--- config.mk ---
export PLATFORM = ihp-sg13g2
export DESIGN_NAME = fp_normalize_pack
export DESIGN_NICKNAME = d
export VERILOG_FILES = /design/src/rtl/fp_normalize_pack.sv
export SDC_FILE = /design/constraint.sdc
export NUM_CORES = 1
export LEC_CHECK = 0
export ABC_AREA = 1
export BUFFER_PORTS_ARGS = -buffer_cell sg13g2_buf_2
export CAP_MARGIN = 10
export CELL_PAD_IN_SITES_DETAIL_PLACEMENT = 1
export CELL_PAD_IN_SITES_GLOBAL_PLACEMENT = 2
export CORE_ASPECT_RATIO = 2
export CORE_MARGIN = 25
export CORE_UTILIZATION = 38
export CTS_CLUSTER_SIZE = 6
export DETAILED_ROUTE_END_ITERATION = 16
export PLACE_DENSITY = 0.95
export SLEW_MARGIN = 5
export SYNTH_ARGS = -nofsm -noshare
export SYNTH_HDL_FRONTEND = slang
export SYNTH_SLANG_ARGS = --single-unit
--- constraint.sdc ---
create_clock -name clock -period 3.95 [get_ports clock]
set_clock_uncertainty 0.2 [all_clocks]
set_input_delay 0.5925 -clock clock [delete_from_list [all_inputs] [get_ports clock]]
set_output_delay 0.5925 -clock clock [all_outputs]
set_load 0.01 [all_outputs]
--- src/rtl/fp_normalize_pack.sv ---
// Normalises a raw adder result one bit per clock and packs it into an
// IEEE-754 single-precision word with {overflow, underflow, zero} flags.
module fp_normalize_pack #(
  parameter int EXP_W = 8,
  parameter int MAN_W = 23
) (
  input  logic                     clock,
  input  logic                     reset_n,
  input  logic                     in_valid,
  output logic                     in_ready,
  input  logic                     in_sign,
  input  logic [EXP_W-1:0]         in_exponent,
  input  logic [MAN_W+1:0]         in_fract,
  output logic                     out_valid,
  input  logic                     out_ready,
  output logic [EXP_W+MAN_W:0]     out_fp,
  output logic [2:0]               out_flags
);

  localparam int FP_W = 1 + EXP_W + MAN_W;
  localparam logic [EXP_W:0] EXP_MAX = {1'b0, {EXP_W{1'b1}}};
  localparam logic [EXP_W:0] EXP_ONE = {{EXP_W{1'b0}}, 1'b1};
  localparam logic [2:0] FLAG_OVF = 3'b100;
  localparam logic [2:0] FLAG_UNF = 3'b010;
  localparam logic [2:0] FLAG_ZERO = 3'b001;

  typedef enum logic [1:0] {IDLE, CHECK, SHIFT, DONE} state_t;

  state_t            state_reg, state_next;
  logic              sign_reg, sign_next;
  // One extra exponent bit so the carry increment cannot wrap.
  logic [EXP_W:0]    exp_reg, exp_next;
  logic [MAN_W+1:0]  fract_reg, fract_next;
  logic [FP_W-1:0]   fp_reg, fp_next;
  logic [2:0]        flags_reg, flags_next;

  logic [EXP_W:0]    exp_inc;
  logic [EXP_W:0]    exp_dec;
  logic [MAN_W+1:0]  fract_shl;
  logic [FP_W-1:0]   fp_ovf;

  assign exp_inc   = exp_reg + EXP_ONE;
  assign exp_dec   = exp_reg - EXP_ONE;
  assign fract_shl = fract_reg << 1;
  assign fp_ovf    = {sign_reg, {EXP_W{1'b1}}, {MAN_W{1'b0}}};

  assign in_ready  = (state_reg == IDLE);
  assign out_valid = (state_reg == DONE);
  assign out_fp    = fp_reg;
  assign out_flags = flags_reg;

  always_ff @(posedge clock or negedge reset_n) begin
    if (!reset_n) begin
      state_reg <= IDLE;
      sign_reg  <= 1'b0;
      exp_reg   <= '0;
      fract_reg <= '0;
      fp_reg    <= '0;
      flags_reg <= '0;
    end else begin
      state_reg <= state_next;
      sign_reg  <= sign_next;
      exp_reg   <= exp_next;
      fract_reg <= fract_next;
      fp_reg    <= fp_next;
      flags_reg <= flags_next;
    end
  end

  always_comb begin
    state_next = state_reg;
    sign_next  = sign_reg;
    exp_next   = exp_reg;
    fract_next = fract_reg;
    fp_next    = fp_reg;
    flags_next = flags_reg;

    case (state_reg)
      IDLE: begin
        if (in_valid) begin
          sign_next  = in_sign;
          exp_next   = {1'b0, in_exponent};
          fract_next = in_fract;
          state_next = CHECK;
        end
      end

      CHECK: begin
        state_next = DONE;
        if (fract_reg == '0) begin
          fp_next    = '0;
          flags_next = FLAG_ZERO;
        end else if (exp_reg == EXP_MAX) begin
          fp_next    = fp_ovf;
          flags_next = FLAG_OVF;
        end else if (exp_reg == '0) begin
          fp_next    = '0;
          flags_next = FLAG_UNF;
        end else if (fract_reg[MAN_W+1]) begin
          // Carry out: shift right once, dropping the LSB.
          fract_next = fract_reg >> 1;
          exp_next   = exp_inc;
          if (exp_inc == EXP_MAX) begin
            fp_next    = fp_ovf;
            flags_next = FLAG_OVF;
          end else begin
            fp_next    = {sign_reg, exp_inc[EXP_W-1:0], fract_reg[MAN_W:1]};
            flags_next = 3'b000;
          end
        end else if (fract_reg[MAN_W]) begin
          fp_next    = {sign_reg, exp_reg[EXP_W-1:0], fract_reg[MAN_W-1:0]};
          flags_next = 3'b000;
        end else begin
          state_next = SHIFT;
        end
      end

      SHIFT: begin
        if (exp_reg == EXP_ONE) begin
          fp_next    = '0;
          flags_next = FLAG_UNF;
          state_next = DONE;
        end else begin
          exp_next   = exp_dec;
          fract_next = fract_shl;
          if (fract_shl[MAN_W]) begin
            fp_next    = {sign_reg, exp_dec[EXP_W-1:0], fract_shl[MAN_W-1:0]};
            flags_next = 3'b000;
            state_next = DONE;
          end
        end
      end

      DONE: begin
        if (out_ready) state_next = IDLE;
      end

      default: state_next = IDLE;
    endcase
  end

endmodule

==> impl_metrics.py, run 1 <==
metrics = {
    "cells_and_area": {
        "n_antenna_cell": 0,
        "final_common_cell": "nand2_1",
        "nets": 943,
        "nFillCells": 1909,
        "drive_gt1_share_pct": 11.42,
        "largest_register_ffs": 32,
        "regArea_mm2": 0.003527,
        "multi_input_area_mm2": 0.005077,
        "syn_to_final_growth_pct": 14.05,
        "final_cell_mix": "nand2_1, nor2_1, buf_1",
    },
    "pwr": {
        "swShare_pct": 38.89,
        "power.share.combinational_pct": 45.0,
        "intPower_w": 0.002915,
        "p_seq_share_pct": 36.5,
        "leakage_nw": 797.2,
        "ir_drop_mv": 14.19,
        "pwr-share-clk_pct": 18.5,
        "power_switching_w": 0.001856,
        "power_density_mw_per_mm2": 440.3,
    },
    "setup_path": {
        "startpoint": "exp_reg[4]",
        "regToRegStartpoint": "exp_reg[4]",
        "crit_required_ps": 3930,
        "worstPathMaxFanout": 8,
        "criticalPathCategory": "reg2reg",
        "arrival_ps": 2370,
        "start_kind": "register",
        "endpoint_kind": "register",
    },
    "clocking": {
        "cts_buffers": 17,
        "cts_tree": "done",
        "clkTransAtPathRegs_ps": 30,
        "cts_resized": 0,
        "cts_setup_buffers": 0,
        "clockBufferDepth": 2,
        "cts_max_level": 4,
        "cts_hold_buf": 0,
        "cts-root-buf": "buf_8",
        "worstSkewPairLatency_ps": 300,
        "clock-sinks": 72,
    },
    "placed_design": {
        "numPortBuffers": 74,
        "dp_hpwl_um": 20770,
        "globalplace.congestion": 0.4882,
    },
    "drt": {
        "wl_per_cell_um": 28.27,
        "drt_wl_total_um": 25750,
        "drtAntennaViolNets": 0,
        "first_iter_violations": 374,
        "firstDrtPassIters": 5,
        "route.detailed.drc": 0,
        "viasPerCell": 6.111,
        "num_vias": 5567,
    },
    "sta": {
        "holdWs_ps": 88.27,
        "rsz0062_at_grt": "no",
        "fin_crit_ps": 2391,
        "slew_headroom_pct": 84.36,
        "finalSetupViolations": 0,
        "drv_fanout": 1,
        "setup_tns_ps": 0,
        "max_freq_mhz": 418.3,
        "min_period_over_period_pct": 60.52,
        "maxSlewViolCount": 0,
        "tightest_slew_ps": 392.1,
        "hold_viol": 0,
    },
    "floorplanning": {
        "dieArea_mm2": 0.04428,
        "start_util_pct": 38.92,
        "row_count": 58,
        "fp.dieW_um": 161.8,
        "io_pins": 75,
        "nWellTaps": 0,
        "coreArea_mm2": 0.02441,
        "fp.dieH_um": 273.6,
    },
    "outcome": {
        "status": "finished, violations left",
        "violations": "max-fanout violations",
    },
    "synthesis": {
        "syn-cell-area_mm2": 0.009502,
        "seq_area_frac_synth_pct": 37.12,
        "ys_ff_latch": 72,
        "ys_types": 25,
        "syn_nets": 831,
        "syn_avg_cell_area_um2": 11.98,
        "syn_inst": 793,
        "ys_warn_count": 1,
    },
    "global_route": {
        "grt_first_pass_wirelength_um": 39750,
        "grt_pass1_vias": 5557,
        "grt_start_max_net_pins": 17,
        "overflow": 0,
        "antenna_found_initial": 0,
        "track_usage_pct": 8.023,
    },
    "hold_path": {
        "hp-start": "out_fp[25]",
        "hold_path.class": "reg2reg",
    },
    "run": {
        "maxCapViolations": 0,
    },
}
[worst paths after layout]
path                                  to  slack, ps  cells after the start
setup / recovery            fract_reg[2]       1560                     14
hold / removal                out_fp[25]         90                      2
setup reg to reg            fract_reg[2]       1560                     14
hold reg to reg               out_fp[25]         90                      2
max in group asynchronous  fract_reg[21]       2480                      4
min in group asynchronous     out_fp[23]        300                      1
[worst max-delay path: stages (launching register included)]
cell and delay, ps:
dfrbpq_1 200, buf_1 180, nor2_1 70, nand3_1 70
inv_1 70, nand3_1 90, buf_1 220, nor2_2 90
nor2b_1 260, nand3_1 230, buf_1 180, buf_1 140
buf_1 160, nand2_1 60, nand2_1 50
[kinds of logic (layout without fill, tap and decap cells)]
kind of cell           count (synthesis)  after routing  synth area share (%)
buffers and inverters                 96            214                 9.452
XOR/XNOR                               8              8                 1.222
AO/OA/AOI/OAI                         46             46                 4.563
flip-flops                            72             72                 37.12
AND/OR/NAND/NOR                      571            571                 47.64
[area by class of cell]
type	count	share of cell area, %
clock buffer	17	6.914
clock inverter	8	0.4018
inverter	38	1.942
multi-input combinational	625	46.84
sequential	72	32.55
timing repair buffer	151	11.35
[cells in the mapped netlist, drive strengths merged]
library cell	number	area, µm²
nor3	9	88.91
inv	38	210.5
a22oi	2	21.70
and2	2	18.14
xnor2	8	116.1
buf	58	687.7
nand2	261	1909
nand4	32	348.4
nor2b	25	226.8
dfrbpq	72	3527
a21oi	19	177.8
nand2b	16	145.2
nor2	161	1187
o21ai	23	208.7
a21o	2	25.40
nand3b	4	50.80
nand3	61	553.4
[stage by stage]
| stage | cells | total power (W) | setup slack (ps) | area (µm²) | utilization (%) |
|---|---|---|---|---|---|
| after floorplan | 793 | 0.003309 | 2428 | 9502 | - |
| after global placement | 886 | 0.003860 | 1717 | 10040 | 41.14 |
| after detailed placement | 886 | 0.003906 | 1614 | 10040 | 41.14 |
| after CTS | 911 | 0.004803 | 1588 | 10840 | 44.39 |
| after global routing | 911 | 0.005143 | 1280 | 10840 | 44.39 |
| final | 911 | 0.004772 | 1559 | 10840 | 44.39 |
[power by group through the flow]
stage,logic [W],clock network (W),registers [W]
2_1_floorplan,0.00162,0,0.00169
3_3_place_gp,0.00211,0,0.00175
3_5_place_dp,0.00215,0,0.00175
4_1_cts,0.00216,0.000891,0.00175
5_1_grt,0.00244,0.000921,0.00178
6_report,0.00215,0.000882,0.00174
[per-layer routing]
metal   wire length (µm)  share of wire, %  global-route usage [%]  vias up
Metal2             14550                56                   22.32     2596
Metal5                17             0.066                       0        -
Metal4              1598               6.2                  0.8513        4
Metal3              9588                37                   10.29      178
Metal1                 -                 -                       -     2789
(Power assumes the default switching activity.)
==> inputs of run 2 (changes only) <==
- CORE_UTILIZATION: 38 -> 36
- PLACE_DENSITY: 0.95 -> 0.91
- clock period: 3.95 -> 2.3 ns (I/O delays scaled with it)
==> impl_metrics.py, run 2 (synthesis results as in run 1) <==
metrics = {
    "outcome": {
        "status": "finished, violations left",
        "violations": "max-fanout violations",
    },
    "global_route": {
        "grt_first_pass_wirelength_um": 40560,
        "track_usage_pct": 8.046,
        "antenna_found_initial": 0,
        "overflow": 0,
        "grt_start_max_net_pins": 17,
        "grt_pass1_vias": 5665,
    },
    "cells_and_area": {
        "final_common_cell": "nand2_1",
        "n_antenna_cell": 0,
        "largest_register_ffs": 32,
        "syn_to_final_growth_pct": 15.54,
        "nFillCells": 2033,
        "drive_gt1_share_pct": 11.87,
        "final_cell_mix": "nand2_1, nor2_1, buf_1",
        "nets": 959,
        "regArea_mm2": 0.003527,
        "final_area_mm2": 0.01098,
        "stdcell_count": 927,
        "multi_input_area_mm2": 0.005077,
    },
    "floorplanning": {
        "nWellTaps": 0,
        "fp.dieW_um": 164.9,
        "coreArea_mm2": 0.02591,
        "dieArea_mm2": 0.04613,
        "fp.dieH_um": 279.8,
        "start_util_pct": 36.67,
        "io_pins": 75,
        "row_count": 60,
    },
    "sta": {
        "finalSetupViolations": 0,
        "tightest_slew_ps": 351.2,
        "max_freq_mhz": 488.7,
        "fin_crit_ps": 2046,
        "rsz0062_at_grt": "no",
        "maxSlewViolCount": 0,
        "drv_fanout": 1,
        "setup_tns_ps": 0,
        "slew_headroom_pct": 85.99,
        "hold_viol": 0,
        "min_period_over_period_pct": 88.96,
    },
    "clocking": {
        "cts-root-buf": "buf_8",
        "clkTransAtPathRegs_ps": 30,
        "worstSkewPairLatency_ps": 300,
        "cts_resized": 0,
        "clock-sinks": 72,
        "cts_max_level": 4,
        "cts_buffers": 17,
        "clockBufferDepth": 2,
        "cts_tree": "done",
    },
    "run": {
        "maxCapViolations": 0,
    },
    "setup_path": {
        "critPathMostFrequentCell": "nand2_2",
        "crit_chain": "nand2_2, nor3_1, nand4_1, buf_1, nand2_2, nand2_2, nand3_1, buf_1, nand2_1, nand2_1",
        "crit_slowest_cell": "dfrbpq_1",
        "endpoint_kind": "register",
        "worstPathMaxFanout": 8,
        "crit_required_ps": 2280,
        "criticalPathCategory": "reg2reg",
        "path_buf_inv": 2,
        "r2r_slack_ps": 250,
        "startpoint": "exp_reg[0]",
        "regToRegStartpoint": "exp_reg[0]",
        "start_kind": "register",
        "critical_path.top_delay_family": "simple AND/OR/NAND/NOR gates",
        "critical_path.max_stage_delay_ps": 290,
        "arrival_ps": 2030,
    },
    "placed_design": {
        "globalplace.congestion": 0.4796,
        "post-place-cells": 901,
        "numPortBuffers": 74,
        "post_dp_cell_area_mm2": 0.01017,
        "dp_hpwl_um": 21250,
    },
    "drt": {
        "wl_per_cell_um": 28.87,
        "num_vias": 5588,
        "drt_wl_total_um": 26760,
        "firstDrtPassIters": 4,
        "drtAntennaViolNets": 0,
        "route.detailed.drc": 0,
        "first_iter_violations": 337,
        "viasPerCell": 6.028,
    },
    "hold_path": {
        "hp-start": "in_valid",
        "hold_path.class": "in2reg",
    },
    "pwr": {
        "leakage_nw": 882.9,
        "ir_drop_mv": 16.75,
        "power_density_mw_per_mm2": 756.1,
    },
}
[run 2: changes by cell type in the layout (fill, tap and decap cells not counted), sizes merged]
cell and change:
dlygate4sd3 +1, buf +15
[run 2: worst paths after layout]
kind | depth (start not counted) | to
setup / recovery | 10 | exp_reg[7]
hold / removal | 3 | sign_reg
setup reg to reg | 10 | exp_reg[7]
hold reg to reg | 2 | out_fp[24]
max in group asynchronous | 3 | exp_reg[5]
min in group asynchronous | 2 | out_fp[22]
[run 2: layout make-up]
class,instances,share of cell area [%]
sequential,72,32.13
multi-input combinational,625,46.24
clock inverter,8,0.3966
timing repair buffer,167,12.49
inverter,38,1.917
clock buffer,17,6.825
[run 2: tightest hold or removal path, cell delays in order]
cell and delay, ps:
buf_2 60, nand2_1 50, a21oi_1 60
[run 2: routing by layer]
layer	routed length [µm]	global-route usage, %	up-vias
Metal5	0	0	-
Metal4	1470	0.4195	0
Metal2	15460	22.77	2600
Metal1	-	-	2829
Metal3	9828	10.36	159
[run 2: report_power, final]
| part | internal, W | total [W] | switching, W |
|---|---|---|---|
| clock network | 0.00105 | 0.00152 | 0.000472 |
| logic | 0.00141 | 0.00380 | 0.00239 |
| registers | 0.00261 | 0.00298 | 0.000362 |
[run 2: through the flow]
| stage | total power [W] | utilization (%) | hold WS [ps] | setup slack [ps] |
|---|---|---|---|---|
| 2_1_floorplan | 0.005682 | - | 64.75 | 798.5 |
| 3_3_place_gp | 0.006732 | 39.25 | 77.89 | 283.5 |
| 3_5_place_dp | 0.006794 | 39.25 | 82.81 | 274.3 |
| 4_1_cts | 0.008363 | 42.31 | 2.384 | 276.4 |
| 5_1_grt | 0.008954 | 42.37 | 15.72 | 38.72 |
| 6_report | 0.008301 | 42.37 | 43.06 | 253.8 |
[run 2: what timing repair did]
| action | CTS | global route |
|---|---|---|
| hold buffers | 0 | 1 |
| endpoints found under the hold margin | 0 | 1 |
| setup buffers | 0 | 0 |
==> inputs of run 3 (changes only) <==
- ABC_AREA: 1 -> not set
- CORE_UTILIZATION: 36 -> 39
==> impl_metrics.py, run 3 <==
metrics = {
    "outcome": {
        "status": "finished, violations left",
        "violations": "max-fanout violations",
    },
    "drt": {
        "wl_metal2_um": 14430,
        "route.detailed.drc": 0,
        "drtAntennaViolNets": 0,
        "firstDrtPassIters": 5,
        "wl_per_cell_um": 34.71,
        "drt_wl_total_um": 24750,
        "metal4_length_um": 1829,
        "first_iter_violations": 507,
        "num_vias": 5063,
        "viasPerCell": 7.101,
        "wl_metal3_um": 8481,
    },
    "clocking": {
        "cts_resized": 0,
        "cts-root-buf": "buf_8",
        "cts_hold_buf": 0,
        "cts_max_level": 4,
        "clkTransAtPathRegs_ps": 30,
        "cts_setup_buffers": 0,
        "clock-sinks": 72,
        "cts_tree": "done",
        "worstSkewPairLatency_ps": 300,
        "cts_buffers": 17,
        "clockBufferDepth": 2,
    },
    "setup_path": {
        "endpoint_kind": "register",
        "worstPathMaxFanout": 8,
        "arrival_ps": 2030,
        "r2r_slack_ps": 240,
        "criticalPathCategory": "reg2reg",
        "start_kind": "register",
        "crit_required_ps": 2280,
    },
    "sta": {
        "maxSlewViolCount": 0,
        "tightest_slew_ps": 461.1,
        "slew_headroom_pct": 81.61,
        "hold_viol": 0,
        "finalSetupViolations": 0,
        "rsz0062_at_grt": "no",
        "min_period_over_period_pct": 89.53,
        "setup_tns_ps": 0,
        "holdWs_ps": 51.87,
        "fin_crit_ps": 2059,
        "max_freq_mhz": 485.6,
        "drv_fanout": 1,
    },
    "synthesis": {
        "syn_inst": 615,
        "synthTopCellsByCount": "mux2_1, o21ai_1, dfrbpq_1, buf_1, nor2_1",
        "synth_top_cell_area_share_pct": 37.42,
        "yosys-top-cells-area": "dfrbpq_1, mux2_1, o21ai_1, buf_1, a21oi_1",
        "syn_nets": 653,
        "post-synth-top-count-cell": "mux2_1",
        "ys_warn_count": 1,
        "seq_area_frac_synth_pct": 37.42,
        "ys_ff_latch": 72,
        "ys_types": 34,
        "synth_top_area_cell": "dfrbpq_1",
        "syn-cell-area_mm2": 0.009428,
        "synthFlopType": "dfrbpq_1",
        "syn_avg_cell_area_um2": 15.33,
    },
    "cells_and_area": {
        "largest_register_ffs": 32,
        "nets": 745,
        "final_common_cell": "mux2_1",
        "drive_gt1_share_pct": 14.45,
        "syn_to_final_growth_pct": 13.38,
        "n_antenna_cell": 0,
        "final_cell_mix": "mux2_1, buf_2, o21ai_1",
    },
    "floorplanning": {
        "io_pins": 75,
        "start_util_pct": 39.98,
        "fp.dieW_um": 159.9,
        "nWellTaps": 0,
        "dieArea_mm2": 0.04316,
        "fp.dieH_um": 269.9,
        "row_count": 57,
        "coreArea_mm2": 0.02358,
    },
    "global_route": {
        "grt_pass1_vias": 5001,
        "grt_first_pass_wirelength_um": 37490,
        "overflow": 0,
        "track_usage_pct": 7.818,
        "grt_start_max_net_pins": 17,
        "antenna_found_initial": 0,
    },
    "pwr": {
        "leakage_nw": 797.9,
        "power_density_mw_per_mm2": 784.7,
        "ir_drop_mv": 13.61,
    },
    "run": {
        "maxCapViolations": 0,
    },
    "hold_path": {
        "hold_path.class": "in2reg",
    },
    "placed_design": {
        "numPortBuffers": 74,
        "dp_hpwl_um": 20010,
        "globalplace.congestion": 0.5208,
    },
}
==> run 3: cell types whose count changed after synthesis, sizes merged, moves of 9 or more <==
cell | before | now
a21oi | 19 | 47
a22oi | 2 | 29
buf | 58 | 79
inv | 38 | 11
mux2 | 0 | 91
nand2 | 261 | 43
nand2b | 16 | 27
nand3 | 61 | 14
nand4 | 32 | 11
nor2 | 161 | 48
nor2b | 25 | 8
nor4 | 0 | 9
o21ai | 23 | 74
==> run 3: where the power goes <==
part           switching, W  internal [W]
combinational       0.00199       0.00184
clock              0.000443       0.00105
sequential         0.000468       0.00260
total               0.00290       0.00549
==> run 3: through the flow <==
| step | std cells | worst slack, ps | util [%] | area (µm²) | power (W) |
|---|---|---|---|---|---|
| 3_5_place_dp | 688 | 289.1 | 41.97 | 9896 | 0.006889 |
| 5_1_grt | 713 | 173.4 | 45.33 | 10690 | 0.008880 |
| 2_1_floorplan | 615 | 696.1 | - | 9428 | 0.005990 |
| 6_report | 713 | 240.7 | 45.33 | 10690 | 0.008387 |
| 3_3_place_gp | 688 | 371.8 | 41.97 | 9896 | 0.006719 |
| 4_1_cts | 713 | 294.9 | 45.33 | 10690 | 0.008412 |
==> run 3: worst paths after layout <==
kind,start,end,cells past startpoint
max in group asynchronous,reset_n,exp_reg[6],3
min reg2reg,out_fp[17],out_fp[17],1
max,exp_reg[0],out_fp[30],8
max reg2reg,exp_reg[0],out_fp[30],8
min in group asynchronous,reset_n,fract_reg[1],1
min,in_sign,sign_reg,2
==> run 3: final cells by class <==
cell class	instances	area [µm²]
repair buffers	152	1272
clock buffers	17	749.3
multi-input cells	453	5037
flip-flops and latches	72	3527
clock inverters	8	43.55
fillers	1680	12890
inverters	11	59.88
==> run 3: cells by family (layout without fill, tap and decap cells) <==
family | Yosys count | after routing | share of synthesized area (%)
and+or+nand+nor | 198 | 198 | 18.57
xor gates and xnor gates | 4 | 4 | 0.6159
DFF | 72 | 72 | 37.42
muxes | 92 | 92 | 17.92
AOI/OAI and AO/OA | 159 | 159 | 16.31
buffers and inverters | 90 | 188 | 9.162
==> run 3: per-layer routing <==
layer   vias to the layer above  share of wire, %  GRT usage (%)
Metal4                        0               7.4         0.9478
Metal5                        -                 0              0
Metal1                     2412                 -              -
Metal2                     2430                58          23.04
Metal3                      221                34          9.080
==> run 3: critical path, stage by stage, from the launching register on <==
cell and delay, ps:
dfrbpq_1 280, buf_2 150, buf_1 170, or4_1 300, nor4_1 370, nand2b_1 160
a21oi_1 70, a21o_1 110, mux2_1 120
